<file path="src/rtl/data_deskew_pkg.sv">
`default_nettype none
// ============================================================================
// Module      : data_deskew_pkg
// Description : Constants and helpers shared by the output deskew stage and
//               the input skew stage. Both ends of the systolic array import
//               the same defaults so the lane count and element width cannot
//               drift apart.
//                 c_default_data_width : width of one lane element
//                 c_default_lanes      : lanes per array tile column
//                 c_max_lanes          : upper limit on supported lanes
//                 lane_lsb()           : bit offset of a lane in a packed vector
// Revision    : 1.0 - initial release
// ============================================================================
package data_deskew_pkg;

    localparam int c_default_data_width = 22;
    localparam int c_default_lanes      = 6;
    localparam int c_max_lanes          = 16;

    // Lane k of a packed vector occupies [width*(k+1)-1 : width*k].
    function automatic int lane_lsb(input int lane, input int width);
        return lane * width;
    endfunction

endpackage : data_deskew_pkg
`default_nettype wire

</file>
<file path="src/rtl/data_deskew_lane_delay.sv">
`default_nettype none
// ============================================================================
// Module      : lane_delay
// Description : Fixed-depth shift register for one lane (data and valid
//               travel together). DEPTH=0 is a pure pass-through.
//               Ports:
//                 clk : clock, rising edge
//                 rst : asynchronous active-high reset, clears every stage
//                 en  : advance; when 0 every stage holds
//                 d   : lane input  [WIDTH-1:0]
//                 q   : lane output [WIDTH-1:0], d delayed by DEPTH advances
// Revision    : 1.0 - initial release
// ============================================================================
module lane_delay #(
    parameter int WIDTH = 23,
    parameter int DEPTH = 1
) (
    input  wire logic             clk,
    input  wire logic             rst,
    input  wire logic             en,
    input  wire logic [WIDTH-1:0] d,
    output logic      [WIDTH-1:0] q
);

    if (DEPTH == 0) begin : g_pass
        // The last lane needs no delay; the control inputs are unused here.
        logic w_unused;
        assign w_unused = &{1'b0, clk, rst, en};
        assign q        = d;
    end else begin : g_shift
        logic [WIDTH-1:0] r_stage [DEPTH];

        always_ff @(posedge clk or posedge rst) begin
            if (rst) begin
                for (int k = 0; k < DEPTH; k++) begin
                    r_stage[k] <= '0;
                end
            end else if (en) begin
                r_stage[0] <= d;
                for (int k = 1; k < DEPTH; k++) begin
                    r_stage[k] <= r_stage[k-1];
                end
            end
        end

        assign q = r_stage[DEPTH-1];
    end

endmodule : lane_delay
`default_nettype wire

</file>
<file path="src/rtl/data_deskew.sv">
`default_nettype none
// ============================================================================
// Module      : data_deskew
// Description : Realigns the diagonally skewed output wavefront of the
//               systolic array into whole rows. Lane i is delayed by
//               LANES-1-i advances so all lanes of one row meet at the tap,
//               then the row is registered when every lane is valid.
//               Ports:
//                 clk        : clock, rising edge
//                 rst        : asynchronous active-high reset
//                 en         : global advance; when 0 everything holds
//                 din        : skewed lane data, DATA_WIDTH*LANES packed
//                 din_valid  : per-lane valid, skewed like din
//                 dout       : aligned row, same packing as din
//                 dout_valid : dout carries a complete row
//                 skew_err   : lane valids disagreed on last advance
//                 row_count  : rows emitted since reset (wraps)
// Revision    : 1.0 - initial release
// ============================================================================
module data_deskew
    import data_deskew_pkg::*;
#(
    parameter int DATA_WIDTH = c_default_data_width,
    parameter int LANES      = c_default_lanes,
    parameter int CNT_WIDTH  = 16
) (
    input  wire logic                        clk,
    input  wire logic                        rst,
    input  wire logic                        en,
    input  wire logic [DATA_WIDTH*LANES-1:0] din,
    input  wire logic [LANES-1:0]            din_valid,
    output logic      [DATA_WIDTH*LANES-1:0] dout,
    output logic                             dout_valid,
    output logic                             skew_err,
    output logic      [CNT_WIDTH-1:0]        row_count
);

    logic [DATA_WIDTH*LANES-1:0] w_tap_data;
    logic [LANES-1:0]            w_tap_valid;
    logic                        w_all_v;
    logic                        w_any_v;

    logic [DATA_WIDTH*LANES-1:0] r_dout;
    logic                        r_dout_valid;
    logic                        r_skew_err;
    logic [CNT_WIDTH-1:0]        r_row_count;

    // Lane i arrives i advances after lane 0, so it waits LANES-1-i more.
    for (genvar i = 0; i < LANES; i++) begin : g_lane
        logic [DATA_WIDTH:0] w_lane_in;
        logic [DATA_WIDTH:0] w_lane_out;

        assign w_lane_in = {din_valid[i], din[lane_lsb(i, DATA_WIDTH) +: DATA_WIDTH]};

        lane_delay #(
            .WIDTH (DATA_WIDTH + 1),
            .DEPTH (LANES - 1 - i)
        ) u_lane_delay (
            .clk (clk),
            .rst (rst),
            .en  (en),
            .d   (w_lane_in),
            .q   (w_lane_out)
        );

        assign w_tap_data[lane_lsb(i, DATA_WIDTH) +: DATA_WIDTH] = w_lane_out[DATA_WIDTH-1:0];
        assign w_tap_valid[i]                                    = w_lane_out[DATA_WIDTH];
    end

    assign w_all_v = &w_tap_valid;
    assign w_any_v = |w_tap_valid;

    // A partially valid tap is a broken row: flag it, never load or count it.
    always_ff @(posedge clk or posedge rst) begin
        if (rst) begin
            r_dout       <= '0;
            r_dout_valid <= 1'b0;
            r_skew_err   <= 1'b0;
            r_row_count  <= '0;
        end else if (en) begin
            r_dout_valid <= w_all_v;
            r_skew_err   <= w_any_v & ~w_all_v;
            if (w_all_v) begin
                r_dout      <= w_tap_data;
                r_row_count <= r_row_count + CNT_WIDTH'(1);
            end
        end
    end

    assign dout       = r_dout;
    assign dout_valid = r_dout_valid;
    assign skew_err   = r_skew_err;
    assign row_count  = r_row_count;

endmodule : data_deskew
`default_nettype wire
</file>
<file path="config.mk">
export PLATFORM = ihp-sg13g2
export DESIGN_NAME = data_deskew
export DESIGN_NICKNAME = d
export VERILOG_FILES = /design/src/rtl/data_deskew_pkg.sv /design/src/rtl/data_deskew_lane_delay.sv /design/src/rtl/data_deskew.sv
export SDC_FILE = /design/constraint.sdc
export NUM_CORES = 1
export LEC_CHECK = 0
export BUFFER_PORTS_ARGS = -buffer_cell sg13g2_buf_4
export CELL_PAD_IN_SITES_DETAIL_PLACEMENT = 0
export CELL_PAD_IN_SITES_GLOBAL_PLACEMENT = 1
export CORE_AREA = 30 30 319 322
export CTS_CLUSTER_DIAMETER = 30
export DETAILED_ROUTE_END_ITERATION = 8
export DIE_AREA = 0 0 349 352
export PLACE_DENSITY = 0.8
export SLEW_MARGIN = 10
export SYNTH_ARGS = -nofsm -noshare
export SYNTH_HDL_FRONTEND = slang
export SYNTH_HIERARCHICAL = 1
export SYNTH_SLANG_ARGS = --single-unit
export TNS_END_PERCENT = 50
</file>
<file path="constraint.sdc">
create_clock -name clk -period 2.6 [get_ports clk]
set_clock_uncertainty 0.05 [all_clocks]
set_input_delay 0 -clock clk [delete_from_list [all_inputs] [get_ports clk]]
set_output_delay 0 -clock clk [all_outputs]
set_load 0.02 [all_outputs]
</file>
==> summary.md, run 1 <==
| Metric | Value |
|---|---|
| Inst Count DP | 1478 |
| Max Cap Viol | 0 |
| Max-slew violation count | 0 |
| Post-synthesis sequential area ratio | 66.7% |
| Rel. slew slack | 87.6% |
| CP Max Fanout | 8 |
| DRT Wirelength | 69000 um |
| Status | complete, but fails checks |
| First-pass GRT wire length | 103000 um |
| Mapped cell area | 36300 um^2 |
| Pwr/cell area | 581 nW/um^2 |
| Min-delay worst type | primary input to flop |
| Clock-pin transition on the worst setup and hold timing paths | 20 ps |
| Failing checks | max-fanout violations |
| Fmax achieved | 568 MHz |
| Die area | 123000 um^2 |
| Initial Util | 43.3% |
| Fill count | 3571 |
| Area growth, synth to finish | 38.5% |
| Inserted Diodes | 0 |
| Largest net degree at the start of global routing | 17 |
| CTS Sinks | 495 |
| Vias in the first global route | 12787 |
| Seq cells post-synth | 495 |
| # DRC | 0 |
| Root Driver | buf_16 |
| Synthesized Nets | 1336 |
| Port bufs | 290 |
| Period utilization | 67.7% |
| CTS tree | done |
| First-pass detailed-route iteration total | 6 |
| RD Place Congestion | 0.598 |
| Die X | 349 um |
| Chip Height | 352 um |
| Antenna violations before repair | 0 |
| Grt total ovfl | 0 |
| CTS Buffer Depth | 4 |
| Total core area | 84000 um^2 |
| Final Setup Violations | 0 |
| Endpoints failing hold | 0 |
| VDD IR max | 0.00622 V |
| Vias | 10896 |
| IO Pins | 291 |
| Setup crit start kind | primary input |
| Avg Inst Size Synth | 30.4 um^2 |
| Setup crit end kind | flop |
| Leakage Power | 2730 nW |
| Yosys cell types | 23 |
| Total clock buffers created by CTS | 173 |
| Via density | 5.78 |
| GRT Total Usage | 7.47% |
| Pins over their fanout limit | 1 |
| Hpwl dp | 48000 um |
| Routed WL per cell | 36.6 um |
| NumNets Final | 1944 |
| Gate count after technology mapping | 1195 |
| Skew-Pair Late Insertion Delay | 390 ps |
| Drt initial violations | 349 |
| Tmin final | 1760 ps |
| Post-CTS sizing | 0 |
| Data arrival, critical path | 1970 ps |
| Fraction of layout instances using a drive strength above 1 | 29.4% |
| H-tree depth reported by CTS | 5 |
| Yosys warnings | 9 |
| Row cnt | 77 |
| Tap cells | 0 |
| Setup TNS after final layout | 0 ps |
| RSZ-0062 raised after global routing | false |
| Post-DRT Antenna Nets | 0 |
| Non-Filler Instances | 1885 |
| WP data required | 2810 ps |
| CP Class | primary input to flop |
| Worst-margin pin slew | 312 ps |
==> worst paths after layout <==
path,start,endpoint,slack (ps),cells past startpoint
max in group asynchronous,rst,g_lane[1].u_lane_delay/g_shift.r_stage[88],1300,6
max,en,g_lane[1].u_lane_delay/g_shift.r_stage[66],840,9
min in group asynchronous,rst,dout_valid,280,3
min reg2reg,row_count[15],row_count[15],240,1
min,din[30],g_lane[1].u_lane_delay/g_shift.r_stage[77],140,3
max reg2reg,g_lane[3].u_lane_delay/q[22],row_count[2],850,7
==> cell type report <==
cell class                      instances  area [um^2]  area share (%)
Timing Repair Buffer                  602         7870            15.6
Inverter                                6         34.5          0.0685
Clock buffer                          197         8500            16.9
Clock inverter                         60          406           0.808
Sequential cell                       495        24200            48.2
Multi-Input combinational cell        525         9260            18.4
==> per-layer routing <==
| metal | vias to the layer above | routed length [um] | track usage (%) |
|---|---|---|---|
| Metal5 | - | 15 | 0 |
| Metal4 | 6 | 282 | 0 |
| Metal3 | 57 | 38200 | 14.8 |
| Metal2 | 5019 | 30500 | 15.0 |
| Metal1 | 5814 | - | - |
==> per-stage QoR <==
step	setup slack (ps)	hold WS (ps)	util (%)	instance area [um^2]	power (mW)
final	840	139	59.9	50300	29.2
after global routing	714	66.2	59.9	50300	30.0
after CTS	875	73.1	59.9	50300	29.3
after detailed placement	836	146	46.4	39000	15.0
after global placement	893	144	46.4	39000	15.0
after floorplan	370	74.6	-	36300	14.0
==> where the power goes <==
part / internal (mW) / total [mW] / switching [mW]
combinational: 1.50 / 2.51 / 1.01
clock: 10.5 / 14.1 / 3.53
sequential: 12.1 / 12.7 / 0.581
total: 24.1 / 29.2 / 5.12
==> state kept, by name, summed over array words and instances (netlist names) <==
signal                               count
dout                                   132
row_count                               16
skew_err                                 1
g_lane.u_lane_delay/g_shift.r_stage    230
g_lane.u_lane_delay/q                  115
dout_valid                               1
==> kinds of logic after synthesis <==
| logic type | share of synthesized area, % |
|---|---|
| AO/OA/AOI/OAI | 0.0499 |
| XOR/XNOR | 0.639 |
| buffers and inverters | 7.78 |
| flip-flops | 66.7 |
| multiplexers | 23.9 |
| AND/OR/NAND/NOR | 0.859 |
==> cell usage after synthesis, drive strengths merged <==
cell / n / share of area (%)
nor3: 1 / 0.045
buf: 169 / 7.7
nor2: 4 / 0.090
o21ai: 2 / 0.050
inv: 6 / 0.090
and3: 1 / 0.035
and2: 1 / 0.025
nand4: 6 / 0.18
xor2: 5 / 0.20
mux2: 477 / 24
nand2b: 1 / 0.025
nand3: 6 / 0.15
xnor2: 11 / 0.44
nor4: 3 / 0.15
nand2: 6 / 0.12
and4: 1 / 0.040
dfrbpq: 495 / 67
==> critical path, stage by stage <==
cell,delay (ps)
dlygate4sd3_1,360
buf_4,130
buf_1,160
buf_1,190
buf_1,200
buf_1,230
buf_1,250
buf_1,250
mux2_1,200
==> placed cells by master, fill, tap and decap left out, types with 3 or more instances in the layout <==
cell type	instances
nand2_1	6
xnor2_1	11
inv_2	24
nand3_1	6
buf_16	177
buf_4	290
dfrbpq_1	495
mux2_2	23
mux2_1	454
inv_4	7
nor2_1	3
buf_8	21
buf_2	9
inv_1	35
xor2_1	5
nand4_1	6
dlygate4sd3_1	150
buf_1	152
==> repair_timing <==
action                                  in CTS  in global routing
setup buffers                                0                  0
hold buffers                               150                  0
endpoints found under the hold margin      169                  0
endpoints found under the setup margin       0                  0
Note: power is estimated with default switching activity, not from simulation.
==> inputs of run 2 (changes only) <==
Settings changed: CORE_AREA 30 30 319 322 to 30 30 307 310, DIE_AREA 0 0 349 352 to 0 0 337 340, PLACE_DENSITY 0.8 to 0.82.
Clock period 2.6 ns to 1.7 ns, I/O delays scaled along.
==> run 2 against run 1 <==
Against the previous run:
- the run still ends with max-fanout violations unresolved
- combinational power rose by 53%
- critical path depth fell by 3
- sequential power grew 53%
- count of clock-buffer cells in the layout unchanged
- global-route usage is 0.26 points higher
- die area is 6.7% lower
- setup slack lost 540 ps
- flip-flop and latch count stayed put
- cell count rose by 0.53%
- core utilization increased by 5.4 points
- sequential share of layout area fell by 0.21 points
- first-iteration DRC count down 9.5%
- highest routed layer unchanged
==> summary.md, run 2 (synthesis results as in run 1) <==
| Metric | Value |
|---|---|
| CTS tree | done |
| Period utilization | 82.5% |
| Port bufs | 290 |
| Commonest cells after routing, fill and taps aside | dfrbpq_1, mux2_1, buf_4, buf_16, buf_1 |
| RR Endpoint | dout[110] |
| Row cnt | 74 |
| Overall Power | 44.9 mW |
| Leakage Power | 2330 nW |
| Setup crit start kind | flop |
| Total clock buffers created by CTS | 164 |
| Top Usage Layer GRT | Metal2 |
| VDD IR max | 0.0160 V |
| RSZ-0062 raised after global routing | false |
| Status | complete, but fails checks |
| CTS Buffer Depth | 4 |
| Commonest non-fill, non-tap cell in the layout | dfrbpq_1 |
| Endpoints failing hold | 0 |
| Post-CTS sizing | 0 |
| Slowest-stage cell, CP | mux2_1 |
| Area growth, synth to finish | 39.1% |
| Fmax achieved | 713 MHz |
| Metal4 usage | 0% |
| Root Driver | buf_16 |
| Post-DRT Antenna Nets | 0 |
| Grt total ovfl | 0 |
| # DRC | 0 |
| CP Class | flop to flop |
| Max reg flops | 230 |
| Largest net degree at the start of global routing | 17 |
| Tmin final | 1400 ps |
| Pwr/cell area | 889 nW/um^2 |
| Pins over their fanout limit | 1 |
| DRT Wirelength | 68300 um |
| Hold wc startpoint | din[13] |
| Area after DPL | 39200 um^2 |
| Biggest register | g_lane.u_lane_delay/g_shift.r_stage |
| WP data required | 1890 ps |
| Worst path cell trace | nand4_1, nor2_2, buf_8, buf_2, buf_1, mux2_1 |
| Setup bufs post-CTS | 0 |
| RR Startpoint | g_lane[1].u_lane_delay/q[22] |
| Failing checks | max-fanout violations |
| Clock-pin transition on the worst setup and hold timing paths | 20 ps |
| CTS Sinks | 495 |
| WL Metal2 | 37500 um |
| Initial Util | 47.0% |
| Worst R2R Path Depth | 6 |
| CP max stage delay | 260 ps |
| WHS Path Cells | 3 |
| Metal3 WL post-DR | 30500 um |
| IO Pins | 291 |
| Worst R2R Setup Slack | 300 ps |
| Tap cells | 0 |
| Final Cell Area | 50500 um^2 |
| Drt initial violations | 316 |
| Via density | 5.82 |
| First-pass detailed-route iteration total | 4 |
| Skew-Pair Late Insertion Delay | 380 ps |
| Die X | 337 um |
| GRT Metal3 Usage | 12.5% |
| Vias in the first global route | 12683 |
| Setup crit end kind | flop |
| Fraction of layout instances using a drive strength above 1 | 29.8% |
| Max Cap Viol | 0 |
| DR WL Metal4 | 224 um |
| H-tree depth reported by CTS | 5 |
| Routed WL per cell | 36.0 um |
| Vias | 11022 |
| NumNets Final | 1951 |
| CP Max Fanout | 7 |
| Rel. slew slack | 87.9% |
| Antenna violations before repair | 1 |
| RD Place Congestion | 0.569 |
| Final Setup Violations | 0 |
| Hpwl dp | 46100 um |
| Max-slew violation count | 0 |
| Metal2 usage | 19.0% |
| Data arrival, critical path | 1590 ps |
| Min-delay worst type | primary input to flop |
| Die area | 115000 um^2 |
| Total core area | 77300 um^2 |
| First-pass GRT wire length | 102000 um |
| Hold EP | g_lane[0].u_lane_delay/g_shift.r_stage[105] |
| Chip Height | 340 um |
| GRT Total Usage | 7.72% |
| Worst-margin pin slew | 304 ps |
[run 2: repair_timing]
item / in CTS / in global routing
endpoints found under the hold margin: 160 / 0
hold buffers: 148 / 0
setup endpoints to repair: 0 / 0
[run 2: stage by stage]
| stage | hold WS, ps | std cells | setup TNS, ps | util [%] | setup WS (ps) |
|---|---|---|---|---|---|
| 6_report | 148 | 1895 | 0 | 65.3 | 298 |
| 2_1_floorplan | 74.6 | 1195 | -13440 | - | -146 |
| 3_5_place_dp | 145 | 1496 | 0 | 50.6 | 363 |
| 3_3_place_gp | 145 | 1496 | 0 | 50.6 | 391 |
| 4_1_cts | 85.2 | 1894 | 0 | 65.3 | 339 |
| 5_1_grt | 106 | 1895 | 0 | 65.3 | 207 |
[run 2: layout make-up]
class / instances / area [um^2]
diodes: 1 / 5.44
clock buffers: 197 / 8570
clock inverters: 53 / 385
fillers: 2962 / 26800
inverters: 6 / 36.3
multi-input cells: 525 / 9260
flip-flops and latches: 495 / 24200
repair buffers: 618 / 8030
[run 2: worst max path at each step]
stage                                            start                                          to  slack (ps)
after detailed placement                            en  g_lane[1].u_lane_delay/g_shift.r_stage[66]         360
after global routing      g_lane[1].u_lane_delay/q[22]                                   dout[110]         210
after CTS                 g_lane[1].u_lane_delay/q[22]                                    dout[41]         340
after floorplan                                    rst  g_lane[1].u_lane_delay/g_shift.r_stage[23]        -150
final                     g_lane[1].u_lane_delay/q[22]                                   dout[110]         300
after global placement    g_lane[1].u_lane_delay/q[22]                                   dout[124]         390
[run 2: metal layers]
| metal | up-vias | share of wire, % |
|---|---|---|
| Metal1 | 5831 | - |
| Metal2 | 5141 | 55 |
| Metal3 | 48 | 45 |
| Metal4 | 2 | 0.33 |
| Metal5 | - | 0.010 |
[run 2: power by group]
part | total, mW | switching, mW | internal, mW
combinational | 3.85 | 1.55 | 2.30
clock | 21.7 | 5.45 | 16.2
sequential | 19.4 | 0.876 | 18.5
[run 2: worst max-delay path, delay by kind of cell, from the launching register on]
| family | cells | cell delay, ps |
|---|---|---|
| multiplexers | 1 | 260 |
| flip-flops | 1 | 190 |
| AND/OR/NAND/NOR | 2 | 310 |
| buffers and inverters | 3 | 450 |
